===== src/rtl/e2_sprite_render_if.sv =====
// Raster pixel bus: coordinate stream in, coloured pixel stream and sprite status out.
interface e2_sprite_render_if;
    logic       en;
    logic [3:0] x;
    logic [3:0] y;
    logic [3:0] pixel;
    logic       pixel_valid;
    logic [3:0] x_out;
    logic [3:0] y_out;
    logic [3:0] sprite_x;
    logic [3:0] sprite_y;
    logic [7:0] frame_count;

    modport master (
        output en, x, y,
        input  pixel, pixel_valid, x_out, y_out, sprite_x, sprite_y, frame_count
    );

    modport slave (
        input  en, x, y,
        output pixel, pixel_valid, x_out, y_out, sprite_x, sprite_y, frame_count
    );
endinterface


===== src/rtl/e2_sprite_render.sv =====
// Two-stage raster pixel stage drawing a bordered sprite that bounces one pixel
// diagonally per completed 16x16 frame.
module e2_sprite_render #(
    parameter int unsigned SPRITE_W      = 4,
    parameter int unsigned SPRITE_H      = 3,
    parameter logic [3:0]  FG_COLOUR     = 4'hF,
    parameter logic [3:0]  BORDER_COLOUR = 4'h8,
    parameter logic [3:0]  BG_COLOUR     = 4'h0
) (
    input logic               clk,
    input logic               reset,
    e2_sprite_render_if.slave bus
);
    localparam int unsigned XMAX  = 16 - SPRITE_W;
    localparam int unsigned YMAX  = 16 - SPRITE_H;
    localparam logic [4:0]  XMAX5 = 5'(XMAX);
    localparam logic [4:0]  YMAX5 = 5'(YMAX);
    localparam logic [4:0]  W_M1  = 5'(SPRITE_W - 1);
    localparam logic [4:0]  H_M1  = 5'(SPRITE_H - 1);

    logic       s1_v;
    logic [3:0] s1_x, s1_y;
    logic       dir_x, dir_y;
    logic [3:0] pixel_q, x_out_q, y_out_q, sprite_x_q, sprite_y_q;
    logic       pixel_valid_q;
    logic [7:0] frame_count_q;

    logic [4:0] sx5, sy5, px5, py5, x_right, y_bottom;
    logic       hit_c, border_c, frame_end_c;
    logic [3:0] colour_c;
    logic [3:0] nxt_sprite_x, nxt_sprite_y;
    logic       nxt_dir_x, nxt_dir_y;

    // Hit and border tests in 5 bits so the right/bottom edge cannot wrap.
    assign sx5      = {1'b0, s1_x};
    assign sy5      = {1'b0, s1_y};
    assign px5      = {1'b0, sprite_x_q};
    assign py5      = {1'b0, sprite_y_q};
    assign x_right  = px5 + W_M1;
    assign y_bottom = py5 + H_M1;

    always_comb begin
        hit_c    = (sx5 >= px5) && (sx5 <= x_right) && (sy5 >= py5) && (sy5 <= y_bottom);
        border_c = hit_c && ((sx5 == px5) || (sx5 == x_right) ||
                             (sy5 == py5) || (sy5 == y_bottom));
        colour_c = BG_COLOUR;
        if (border_c)
            colour_c = BORDER_COLOUR;
        else if (hit_c)
            colour_c = FG_COLOUR;
    end

    assign frame_end_c = s1_v && (s1_x == 4'hF) && (s1_y == 4'hF);

    // Bounce rule: reflect off an edge by reversing and stepping one pixel back.
    always_comb begin
        nxt_sprite_x = sprite_x_q;
        nxt_dir_x    = dir_x;
        nxt_sprite_y = sprite_y_q;
        nxt_dir_y    = dir_y;
        if (XMAX != 0) begin
            if (!dir_x) begin
                if (px5 < XMAX5) begin
                    nxt_sprite_x = sprite_x_q + 4'd1;
                end else begin
                    nxt_dir_x    = 1'b1;
                    nxt_sprite_x = sprite_x_q - 4'd1;
                end
            end else if (sprite_x_q != 4'd0) begin
                nxt_sprite_x = sprite_x_q - 4'd1;
            end else begin
                nxt_dir_x    = 1'b0;
                nxt_sprite_x = 4'd1;
            end
        end
        if (YMAX != 0) begin
            if (!dir_y) begin
                if (py5 < YMAX5) begin
                    nxt_sprite_y = sprite_y_q + 4'd1;
                end else begin
                    nxt_dir_y    = 1'b1;
                    nxt_sprite_y = sprite_y_q - 4'd1;
                end
            end else if (sprite_y_q != 4'd0) begin
                nxt_sprite_y = sprite_y_q - 4'd1;
            end else begin
                nxt_dir_y    = 1'b0;
                nxt_sprite_y = 4'd1;
            end
        end
    end

    always_ff @(posedge clk or posedge reset) begin
        if (reset) begin
            s1_v          <= 1'b0;
            s1_x          <= 4'd0;
            s1_y          <= 4'd0;
            pixel_valid_q <= 1'b0;
            pixel_q       <= 4'd0;
            x_out_q       <= 4'd0;
            y_out_q       <= 4'd0;
            sprite_x_q    <= 4'd0;
            sprite_y_q    <= 4'd0;
            dir_x         <= 1'b0;
            dir_y         <= 1'b0;
            frame_count_q <= 8'd0;
        end else begin
            s1_v          <= bus.en;
            s1_x          <= bus.x;
            s1_y          <= bus.y;
            pixel_valid_q <= s1_v;
            if (s1_v) begin
                pixel_q <= colour_c;
                x_out_q <= s1_x;
                y_out_q <= s1_y;
            end
            if (frame_end_c) begin
                frame_count_q <= frame_count_q + 8'd1;
                sprite_x_q    <= nxt_sprite_x;
                sprite_y_q    <= nxt_sprite_y;
                dir_x         <= nxt_dir_x;
                dir_y         <= nxt_dir_y;
            end
        end
    end

    assign bus.pixel       = pixel_q;
    assign bus.pixel_valid = pixel_valid_q;
    assign bus.x_out       = x_out_q;
    assign bus.y_out       = y_out_q;
    assign bus.sprite_x    = sprite_x_q;
    assign bus.sprite_y    = sprite_y_q;
    assign bus.frame_count = frame_count_q;
endmodule


===== src/flat_wrapper.sv =====
// flat-port wrapper written by rule: the top's interface ports become plain ports
module e2_sprite_render_flat 
#(
    parameter int unsigned SPRITE_W      = 4,
    parameter int unsigned SPRITE_H      = 3,
    parameter logic [3:0]  FG_COLOUR     = 4'hF,
    parameter logic [3:0]  BORDER_COLOUR = 4'h8,
    parameter logic [3:0]  BG_COLOUR     = 4'h0
)
  (clk, reset, bus_en, bus_x, bus_y, bus_pixel, bus_pixel_valid, bus_x_out, bus_y_out, bus_sprite_x, bus_sprite_y, bus_frame_count);
  e2_sprite_render_if bus_i ();
  input logic clk;
  input logic reset;
  input wire logic [$bits(bus_i.en)-1:0] bus_en;
  input wire logic [$bits(bus_i.x)-1:0] bus_x;
  input wire logic [$bits(bus_i.y)-1:0] bus_y;
  output wire logic [$bits(bus_i.pixel)-1:0] bus_pixel;
  output wire logic [$bits(bus_i.pixel_valid)-1:0] bus_pixel_valid;
  output wire logic [$bits(bus_i.x_out)-1:0] bus_x_out;
  output wire logic [$bits(bus_i.y_out)-1:0] bus_y_out;
  output wire logic [$bits(bus_i.sprite_x)-1:0] bus_sprite_x;
  output wire logic [$bits(bus_i.sprite_y)-1:0] bus_sprite_y;
  output wire logic [$bits(bus_i.frame_count)-1:0] bus_frame_count;
  assign bus_i.en = bus_en;
  assign bus_i.x = bus_x;
  assign bus_i.y = bus_y;
  assign bus_pixel = bus_i.pixel;
  assign bus_pixel_valid = bus_i.pixel_valid;
  assign bus_x_out = bus_i.x_out;
  assign bus_y_out = bus_i.y_out;
  assign bus_sprite_x = bus_i.sprite_x;
  assign bus_sprite_y = bus_i.sprite_y;
  assign bus_frame_count = bus_i.frame_count;
  e2_sprite_render #(.SPRITE_W(SPRITE_W), .SPRITE_H(SPRITE_H), .FG_COLOUR(FG_COLOUR), .BORDER_COLOUR(BORDER_COLOUR), .BG_COLOUR(BG_COLOUR)) u_core (.clk(clk), .reset(reset), .bus(bus_i));
endmodule

===== config.mk =====
export PLATFORM = asap7
export DESIGN_NAME = e2_sprite_render_flat
export DESIGN_NICKNAME = d
export VERILOG_FILES = /design/src/rtl/e2_sprite_render_if.sv /design/src/rtl/e2_sprite_render.sv /design/src/flat_wrapper.sv
export SDC_FILE = /design/constraint.sdc
export NUM_CORES = 1
export LEC_CHECK = 0
export BUFFER_PORTS_ARGS = -buffer_cell BUFx2_ASAP7_75t_R
export CAP_MARGIN = 20
export CELL_PAD_IN_SITES_DETAIL_PLACEMENT = 0
export CELL_PAD_IN_SITES_GLOBAL_PLACEMENT = 1
export CORE_AREA = 2 2 10.5 10.7
export CORNER = TC
export CTS_BUF_LIST = BUFx16f_ASAP7_75t_R
export CTS_CLUSTER_DIAMETER = 20
export DETAILED_ROUTE_END_ITERATION = 7
export DIE_AREA = 0 0 12.5 12.7
export PLACE_DENSITY_LB_ADDON = 0.1
export REMOVE_ABC_BUFFERS = 1
export SLEW_MARGIN = 15
export SYNTH_ARGS = -nofsm -noshare
export SYNTH_HDL_FRONTEND = slang
export SYNTH_SLANG_ARGS = --single-unit

===== constraint.sdc =====
# times in ps, capacitances in fF
create_clock -name clk -period 644 [get_ports clk]
set_input_delay 64.4 -clock clk [delete_from_list [all_inputs] [get_ports clk]]
set_output_delay 64.4 -clock clk [all_outputs]
set_load 5 [all_outputs]

==> impl_metrics.tcl, run 1 <==
set metrics [dict create \
    dpl_cell_area_sq_um 39.0 \
    synthTopCellsByArea "DFFASRHQNx1, XNOR2x2, OA21x2" \
    drv_cap 0 \
    synth_most_common_cell "INVx1" \
    route.antenna.remaining_nets 0 \
    endpoint_kind "register" \
    async_flop_share_pct 100 \
    worst_pin_slew_ps 151 \
    min_period_over_period_pct 56.9 \
    worstPathArrival_ps 388 \
    ys.flop_type "DFFASRHQNx1" \
    cts_root_buffer "BUFx16f" \
    viasPerCell 6.12 \
    drive_above_1_share_pct 34.8 \
    syn_area_sq_um 34.0 \
    clock_latency_ps 41 \
    die_x_um 12.5 \
    remaining_drc_errors 0 \
    synth_cells 246 \
    grt_pass1_vias 2126 \
    wl_um 638 \
    cts_tree "done" \
    m3_usage_pct 9.30 \
    io_buffer_count 39 \
    hold_viol_final 0 \
    grt_max_degree 39 \
    synth_top_cell_by_area "DFFASRHQNx1" \
    row_count 31 \
    skew_ps 3.01 \
    report.final.slew_viol_count 0 \
    status "finished, final reports clean" \
    yosysSeqAreaShare_pct 42.4 \
    cts_hold_buf 0 \
    design_area_sq_um 40.9 \
    use_m4_pct 2.47 \
    clockBufferDepth 2 \
    nNetsFinal 323 \
    synth_top_cells_by_count "INVx1, DFFASRHQNx1, OA21x2" \
    startpoint_type "register" \
    grt_pass1_wl_um 1050 \
    syn_area_per_cell_sq_um 0.138 \
    postCtsSetupRepairBufs 0 \
    avgRoutedWirePerCell_um 1.70 \
    dp_hpwl_um 475 \
    cts-resized-gates 0 \
    cellPowerDensity_mw_per_mm2 4100 \
    cts_sinks 38 \
    start_util_pct 48.2 \
    first_pass_iters 3 \
    cts_made_buffers 5 \
    yosys_warnings 1 \
    diodes 0 \
    coreArea_sq_um 70.5 \
    design.die.area_sq_um 159 \
    busiest_layer "M2" \
    fmax_mhz 2730 \
    grt_overflow_total 0 \
    worstSetupPathType "reg2reg" \
    max_slew_margin_pct 52.9 \
    peakVddDrop_mv 1.56 \
    dr_total_vias 2294 \
    die_y_um 12.7 \
    finalCriticalPeriod_ps 366 \
    fillers 412 \
    power_leakage_nw 30.6 \
    clk_pin_slew_ps 12 \
    tns_ps 0 \
    yosysTopAreaCellShare_pct 42.4 \
    worstPathRequired_ps 666 \
    min_path_type "in2reg" \
    setup_viol_count_final 0 \
    path_max_fanout 18 \
    ys_ff_latch 38 \
    area_growth_pct 20.3 \
    yosysUniqueCellTypes 31 \
    io_pins 40 \
    rsz0062_at_grt "false" \
    drt_iter0_markers 104 \
    track_usage_pct 5.03 \
    grtUsagem2_pct 11.6 \
    place.gp.congestion 0.552 \
    h-tree-depth 2 \
]
-- final timing paths --
kind / from / endpoint / slack (ps) / cells past startpoint
worst max register to register: u_core.s1_v$_DFF_PP0_ / u_core.bus.frame_count[7]$_DFFE_PP0P_ / 278 / 7
worst min register to register: u_core.bus.pixel[3]$_DFFE_PP0P_ / u_core.bus.pixel[3]$_DFFE_PP0P_ / 67 / 2
min in group asynchronous: reset / u_core.s1_v$_DFF_PP0_ / 64 / 3
max in group asynchronous: reset / u_core.s1_x[0]$_DFF_PP0_ / 552 / 3
worst min-delay path: bus_y[1] / u_core.s1_y[1]$_DFF_PP0_ / 25 / 1
worst max-delay path: u_core.s1_v$_DFF_PP0_ / u_core.bus.frame_count[7]$_DFFE_PP0P_ / 278 / 7
-- state kept, by name, summed over array words and instances, names as in the netlist --
register,flops
u_core.bus.pixel,2
u_core.bus.sprite_x,4
u_core.dir_y,1
u_core.bus.x_out,4
u_core.bus.frame_count,8
u_core.s1_v,1
u_core.s1_y,4
u_core.bus.sprite_y,4
u_core.bus.pixel_valid,1
u_core.bus.y_out,4
u_core.dir_x,1
u_core.s1_x,4
-- stage by stage --
stage	utilization, %	worst slack [ps]	hold WS (ps)	cells	total power, W
final	57.9	278	25.2	375	0.000167
after global routing	57.9	265	23.3	375	0.000173
after CTS	57.9	276	24.7	375	0.000169
after detailed placement	55.3	273	67.6	367	0.0000818
after global placement	55.3	277	66.1	367	0.0000816
after floorplan	-	263	54.0	264	0.0000759
-- final cells by class --
type / instances / area (sq um) / area share, %
Clock buffer: 5 / 1.60 / 3.93
Tap cell: 62 / 1.81 / 4.43
Multi-Input combinational cell: 148 / 16.4 / 40.0
Clock inverter: 3 / 0.248 / 0.607
Sequential cell: 38 / 14.4 / 35.3
Timing Repair Buffer: 41 / 3.02 / 7.39
Tie cell: 38 / 1.66 / 4.07
Inverter: 40 / 1.75 / 4.28
-- cells by family after synthesis --
group	count (synthesis)	synth area share, %
adders and majority gates	4	1.55
DFF	38	42.4
buffers and inverters	59	9.31
and+or+nand+nor	65	17.9
AOI/OAI and AO/OA	60	19.7
other	1	0.129
xor gates and xnor gates	19	9.01
-- worst max-delay path, stage by stage, from the launching register on --
cell and delay (ps):
DFFASRHQNx1 54, BUFx3 37, OR4x1 50, OR3x1 61, OR5x1 65, OR3x1 40, OR2x2 28, XNOR2x1 12
-- where the power goes --
group	internal, W	total, W	leakage [nW]	switching, W
Clock	0.0000557	0.0000869	2.84	0.0000312
Combinational	0.0000113	0.0000255	21.6	0.0000142
Sequential	0.0000508	0.0000550	6.12	0.00000423
-- routing by layer --
metal | routed length, um | up-vias
M1 | - | 904
M2 | 256 | 1255
M3 | 296 | 114
M4 | 67 | 21
M5 | 18 | 0
M6 | 0 | 0
M7 | 0 | -
-- cell usage in the layout, fill, tap and decap left out, types with 2 or more instances in the layout --
master       netlist  routed
INVx1             40      40
BUFx2             17      39
AND2x2            11      11
OR4x1              2       2
AO221x1            3       3
NOR2x1             7       7
AND3x1             5       5
NOR3x1             3       3
AOI21x1            4       4
XOR2x2             4       4
INVx3              0       2
MAJx2              4       4
DFFASRHQNx1       38      38
OAI21x1            7       7
AO32x1             5       5
AO21x1            12      12
AND4x1             8       8
XNOR2x2           14      14
TIEHIx1            1      38
OA21x2            19      19
OR2x2              2       2
OR3x1             11      11
BUFx16f            0       5
NAND2x1           15      15
BUFx3              2       2
OAI22x1            2       2
OA211x2            4       4
No activity file was read; power rests on OpenSTA's default activity.
==> run 2, diff against run 1 <==
- CORE_AREA: 2 2 10.5 10.7 -> 2 2 11.3 11.5
- DIE_AREA: 0 0 12.5 12.7 -> 0 0 13.3 13.5
- clock period: 644 -> 330 ps (I/O delays scaled with it)
==> run 2 against run 1 <==
Design area rose by 5.7%. First-iteration DRC count fell by 19%. Global-route usage fell by 0.34 points. Flip-flop and latch count did not move. Sequential share of layout area fell by 1.9 points. Critical path depth fell by 1. Sequential power rose by 87%. Routed wire length rose by 6.3%. Non-clock buffer count rose by 25. Die area rose by 13%. Final cell count rose by 8.3%.
==> impl_metrics.tcl, run 2 (synthesis results as in run 1) <==
set metrics [dict create \
    holdPathEnd "u_core.s1_y[0]$_DFF_PP0_" \
    fmax_mhz 3330 \
    tns_ps 0 \
    status "finished, final reports clean" \
    worstPathArrival_ps 321 \
    p_total_w 0.000333 \
    clk_pin_slew_ps 12 \
    grt_pass1_wl_um 1110 \
    cpPeakStageDelay_ps 61 \
    clock_latency_ps 41 \
    diodes 0 \
    max_slew_margin_pct 63.6 \
    worstHoldStart "bus_y[0]" \
    clockBufferDepth 2 \
    nNetsFinal 348 \
    grt_max_degree 39 \
    min_path_type "in2reg" \
    path_cells "OR4x1 -> OR3x1 -> OR5x1 -> OR3x1 -> OR2x2 -> XNOR2x1" \
    cp_num_buf_inv 0 \
    path_delay_family "simple AND/OR/NAND/NOR gates" \
    cts_tree "done" \
    dp_hpwl_um 514 \
    peakVddDrop_mv 2.99 \
    io_pins 40 \
    reg2reg_from "u_core.s1_v$_DFF_PP0_" \
    mostFrequentLayoutCell "BUFx2" \
    cts_root_buffer "BUFx16f" \
    most-common-layout-cells "BUFx2, INVx1, DFFASRHQNx1, TIEHIx1, OA21x2" \
    route.antenna.remaining_nets 0 \
    cellPowerDensity_mw_per_mm2 7710 \
    crit_path_frequent_cell "OR3x1" \
    dr_total_vias 2460 \
    multi_input_area_sq_um 16.4 \
    coreArea_sq_um 84.8 \
    r2r_cells 6 \
    rsz0062_at_grt "false" \
    row_count 34 \
    finalCriticalPeriod_ps 300 \
    remaining_drc_errors 0 \
    regArea_sq_um 14.4 \
    worst_pin_slew_ps 116 \
    die_y_um 13.5 \
    dpl_cell_area_sq_um 40.7 \
    drt_iter0_markers 84 \
    cts_sinks 38 \
    grt_pass1_vias 2241 \
    grt_overflow_total 0 \
    skew_ps 2.81 \
    r2r-end "u_core.bus.frame_count[7]$_DFFE_PP0P_" \
    track_usage_pct 4.69 \
    h-tree-depth 2 \
    largest_register_ffs 8 \
    setup_viol_count_final 0 \
    design.die.area_sq_um 180 \
    die_x_um 13.3 \
    min_period_over_period_pct 90.9 \
    holdWs_ps 10.7 \
    power_leakage_nw 34.3 \
    place.gp.congestion 0.560 \
    endpoint_kind "register" \
    hold_viol_final 0 \
    setup_slack_ps 30.0 \
    drive_above_1_share_pct 39.6 \
    place_ws_ps 26.6 \
    design_area_sq_um 43.2 \
    cts-resized-gates 0 \
    start_util_pct 40.1 \
    drv_cap 0 \
    wl_um 678 \
    crit_slowest_cell "DFFASRHQNx1" \
    fillers 472 \
    area_growth_pct 27.2 \
    avgRoutedWirePerCell_um 1.67 \
    worstSetupPathType "reg2reg" \
    first_pass_iters 2 \
    viasPerCell 6.06 \
    reg2reg_slack_ps 30 \
    io_buffer_count 39 \
    startpoint_type "register" \
    report.final.slew_viol_count 0 \
    worstPathRequired_ps 351 \
    whs_path_depth 2 \
    path_max_fanout 3 \
    cts_made_buffers 5 \
]
run 2: area by class of cell:
| class | count | area share [%] |
|---|---|---|
| clock buffers | 5 | 3.71 |
| clock inverters | 3 | 0.574 |
| inverters | 40 | 4.05 |
| multi-input cells | 148 | 37.9 |
| flip-flops and latches | 38 | 33.3 |
| well taps | 68 | 4.59 |
| tie cells | 38 | 3.85 |
| repair buffers | 66 | 12.0 |
run 2: power by group:
part	switching, W	internal (W)
Sequential	0.00000381	0.0000991
Combinational	0.0000335	0.0000255
Clock	0.0000622	0.000109
Total	0.0000996	0.000233
run 2: worst register-to-register path, delay by kind of cell (launching register included):
family	cells	stage delay (ps)
and+or+nand+nor	5	209
DFF	1	61
xor gates and xnor gates	1	12
run 2: per-layer routing:
metal	wire (um)	global-route usage (%)
M2	289	10.4
M3	321	9.20
M4	49	1.88
M5	18	1.36
M6	0	0
M7	0	0
run 2: worst max-delay path by stage:
stage	startpoint	end	slack, ps	depth (start not counted)
after floorplan	u_core.s1_v$_DFF_PP0_	u_core.bus.frame_count[7]$_DFFE_PP0P_	-51	6
after global placement	u_core.s1_v$_DFF_PP0_	u_core.bus.frame_count[7]$_DFFE_PP0P_	30	6
after detailed placement	u_core.s1_v$_DFF_PP0_	u_core.bus.frame_count[7]$_DFFE_PP0P_	27	6
after CTS	u_core.s1_v$_DFF_PP0_	u_core.bus.frame_count[7]$_DFFE_PP0P_	29	6
after global routing	u_core.s1_v$_DFF_PP0_	u_core.bus.frame_count[7]$_DFFE_PP0P_	21	6
final	u_core.s1_v$_DFF_PP0_	u_core.bus.frame_count[7]$_DFFE_PP0P_	30	6
run 2: per-stage QoR:
stage	utilization [%]	std cells
2_1_floorplan	-	264
3_3_place_gp	48.0	389
3_5_place_dp	48.0	389
4_1_cts	51.0	406
5_1_grt	51.0	406
6_report	51.0	406
run 2: repair_timing:
| item | in CTS | in global routing |
|---|---|---|
| hold buffers | 9 | 0 |
| setup buffers | 0 | 0 |
| endpoints found under the hold margin | 9 | 0 |
==> run 3, diff against run 2 <==
- BUFFER_PORTS_ARGS: -buffer_cell BUFx2_ASAP7_75t_R -> -buffer_cell BUFx4_ASAP7_75t_R
==> run 3 against run 2 <==
Sequential share of layout area down 0.50 points. Critical endpoint unchanged. Largest cell class unchanged. Worst hold slack got worse by 8.7 ps. First-iteration DRC count down 20%. Fmax down 0.19%. Highest routed layer unchanged. Sequential power barely moved. Count of clock-buffer cells in the layout did not move. Power is 0.51% higher. Design area up 1.5%. Final cell count fell by 1.2%. Critical path depth did not move. Routed wire length is 1.9% lower. Critical path type unchanged. Non-clock buffer count down 5.
==> impl_metrics.tcl, run 3 (synthesis results as in run 1) <==
set metrics [dict create \
    fillers 483 \
    rsz0062_at_grt "false" \
    grt_max_degree 39 \
    row_count 34 \
    p_sw_w 0.0000981 \
    io_pins 40 \
    path_max_fanout 3 \
    finalCriticalPeriod_ps 301 \
    route.antenna.remaining_nets 0 \
    drv_cap 0 \
    worstPathRequired_ps 352 \
    hold_viol_final 0 \
    setup_viol_count_final 0 \
    report.final.slew_viol_count 0 \
    worst_pin_slew_ps 120 \
    clockBufferDepth 2 \
    grt_pass1_vias 2120 \
    most-common-layout-cells "INVx1, BUFx4, DFFASRHQNx1, TIEHIx1, OA21x2" \
    tns_ps 0 \
    p_sw_share_pct 29.3 \
    cts_made_buffers 5 \
    p_int_w 0.000237 \
    regArea_sq_um 14.4 \
    place.gp.congestion 0.563 \
    multi_input_area_sq_um 16.4 \
    io_buffer_count 39 \
    postCtsSetupRepairBufs 0 \
    grt_pass1_wl_um 1080 \
    power_leakage_nw 36.4 \
    die_y_um 13.5 \
    cts_sinks 38 \
    peakVddDrop_mv 2.60 \
    drt_iter0_markers 67 \
    max_slew_margin_pct 62.6 \
    drive_above_1_share_pct 38.7 \
    h-tree-depth 2 \
    wl_m4_um 43 \
    design.die.area_sq_um 180 \
    cellPowerDensity_mw_per_mm2 7630 \
    dr_total_vias 2379 \
    clkPwrFrac_pct 50.8 \
    worstPathArrival_ps 323 \
    cts_tree "done" \
    dp_hpwl_um 515 \
    holdWs_ps 2.06 \
    fmax_mhz 3330 \
    clock_latency_ps 42 \
    startpoint_type "register" \
    power_frac_comb_pct 18.1 \
    first_pass_iters 4 \
    worstSetupPathType "reg2reg" \
    viasPerCell 5.93 \
    die_x_um 13.3 \
    largest_register_ffs 8 \
    wl_um 665 \
    endpoint_kind "register" \
    drt-m2-wl_um 295 \
    clk_pin_slew_ps 11 \
    nNetsFinal 343 \
    min_period_over_period_pct 91.1 \
    min_path_type "in2reg" \
    status "finished, final reports clean" \
    route.m3.wl_um 311 \
    diodes 0 \
    power_frac_seq_pct 31.1 \
    skew_ps 2.99 \
    mostFrequentLayoutCell "INVx1" \
    track_usage_pct 4.57 \
    coreArea_sq_um 84.8 \
    start_util_pct 40.1 \
    cts_root_buffer "BUFx16f" \
    area_growth_pct 29.1 \
    grt_overflow_total 0 \
    avgRoutedWirePerCell_um 1.66 \
    remaining_drc_errors 0 \
]
-- run 3: cell types whose count changed in the layout (fill, tap and decap cells not counted), sizes merged --
cell / before / now
BUF: 71 / 66
-- run 3: final cells by class --
class                   count  area share [%]
multi-input cells         148            37.3
tie cells                  38            3.79
well taps                  68            4.52
flip-flops and latches     38            32.8
inverters                  40            3.99
repair buffers             61            13.3
clock buffers               5            3.66
clock inverters             3           0.565
-- run 3: final timing paths --
| check | startpoint | to | slack [ps] | cells after the start |
|---|---|---|---|---|
| min | bus_x[2] | u_core.s1_x[2]$_DFF_PP0_ | 2 | 1 |
| max | u_core.s1_v$_DFF_PP0_ | u_core.bus.frame_count[7]$_DFFE_PP0P_ | 29 | 6 |
| max in group asynchronous | reset | u_core.bus.sprite_x[0]$_DFFE_PP0P_ | 258 | 3 |
| max reg2reg | u_core.s1_v$_DFF_PP0_ | u_core.bus.frame_count[7]$_DFFE_PP0P_ | 29 | 6 |
| min in group asynchronous | reset | u_core.bus.y_out[3]$_DFFE_PP0P_ | 39 | 3 |
| min reg2reg | u_core.bus.frame_count[7]$_DFFE_PP0P_ | u_core.bus.frame_count[7]$_DFFE_PP0P_ | 66 | 2 |
-- run 3: power groups by stage --
stage | registers (W) | clock network, W | logic (W)
after floorplan | 0.000109 | 0 | 0.0000391
after global placement | 0.000105 | 0 | 0.0000606
after detailed placement | 0.000106 | 0 | 0.0000605
after CTS | 0.000104 | 0.000172 | 0.0000606
after global routing | 0.000104 | 0.000177 | 0.0000641
final | 0.000104 | 0.000170 | 0.0000607
-- run 3: metal layers --
layer  share of wire (%)  vias to the layer above  track usage [%]
M1                     -                      943                -
M2                    44                     1322             10.6
M3                    47                       91             8.51
M4                   6.5                       23             2.05
M5                   2.3                        0             1.20
M6                     0                        0                0
M7                     0                        -                0
-- run 3: per-stage QoR --
stage	area (sq um)	instances	power (W)	setup slack [ps]	util [%]
2_1_floorplan	34.2	264	0.000148	-51.1	-
3_3_place_gp	41.7	389	0.000166	29.8	49.2
3_5_place_dp	41.7	389	0.000166	25.3	49.2
4_1_cts	43.6	397	0.000337	29.1	51.4
5_1_grt	43.9	401	0.000346	20.6	51.7
6_report	43.9	401	0.000335	29.4	51.7
-- run 3: what timing repair did --
| action | in CTS | in global routing |
|---|---|---|
| setup endpoints to repair | 0 | 0 |
| endpoints found under the hold margin | 0 | 4 |
| hold buffers | 0 | 4 |
| resized for setup | 0 | 0 |
-- run 3: worst max-delay path, stage by stage (launching register included) --
cell and delay (ps):
DFFASRHQNx1 60, OR4x1 48, OR3x1 36, OR5x1 58
OR3x1 39, OR2x2 28, XNOR2x1 13
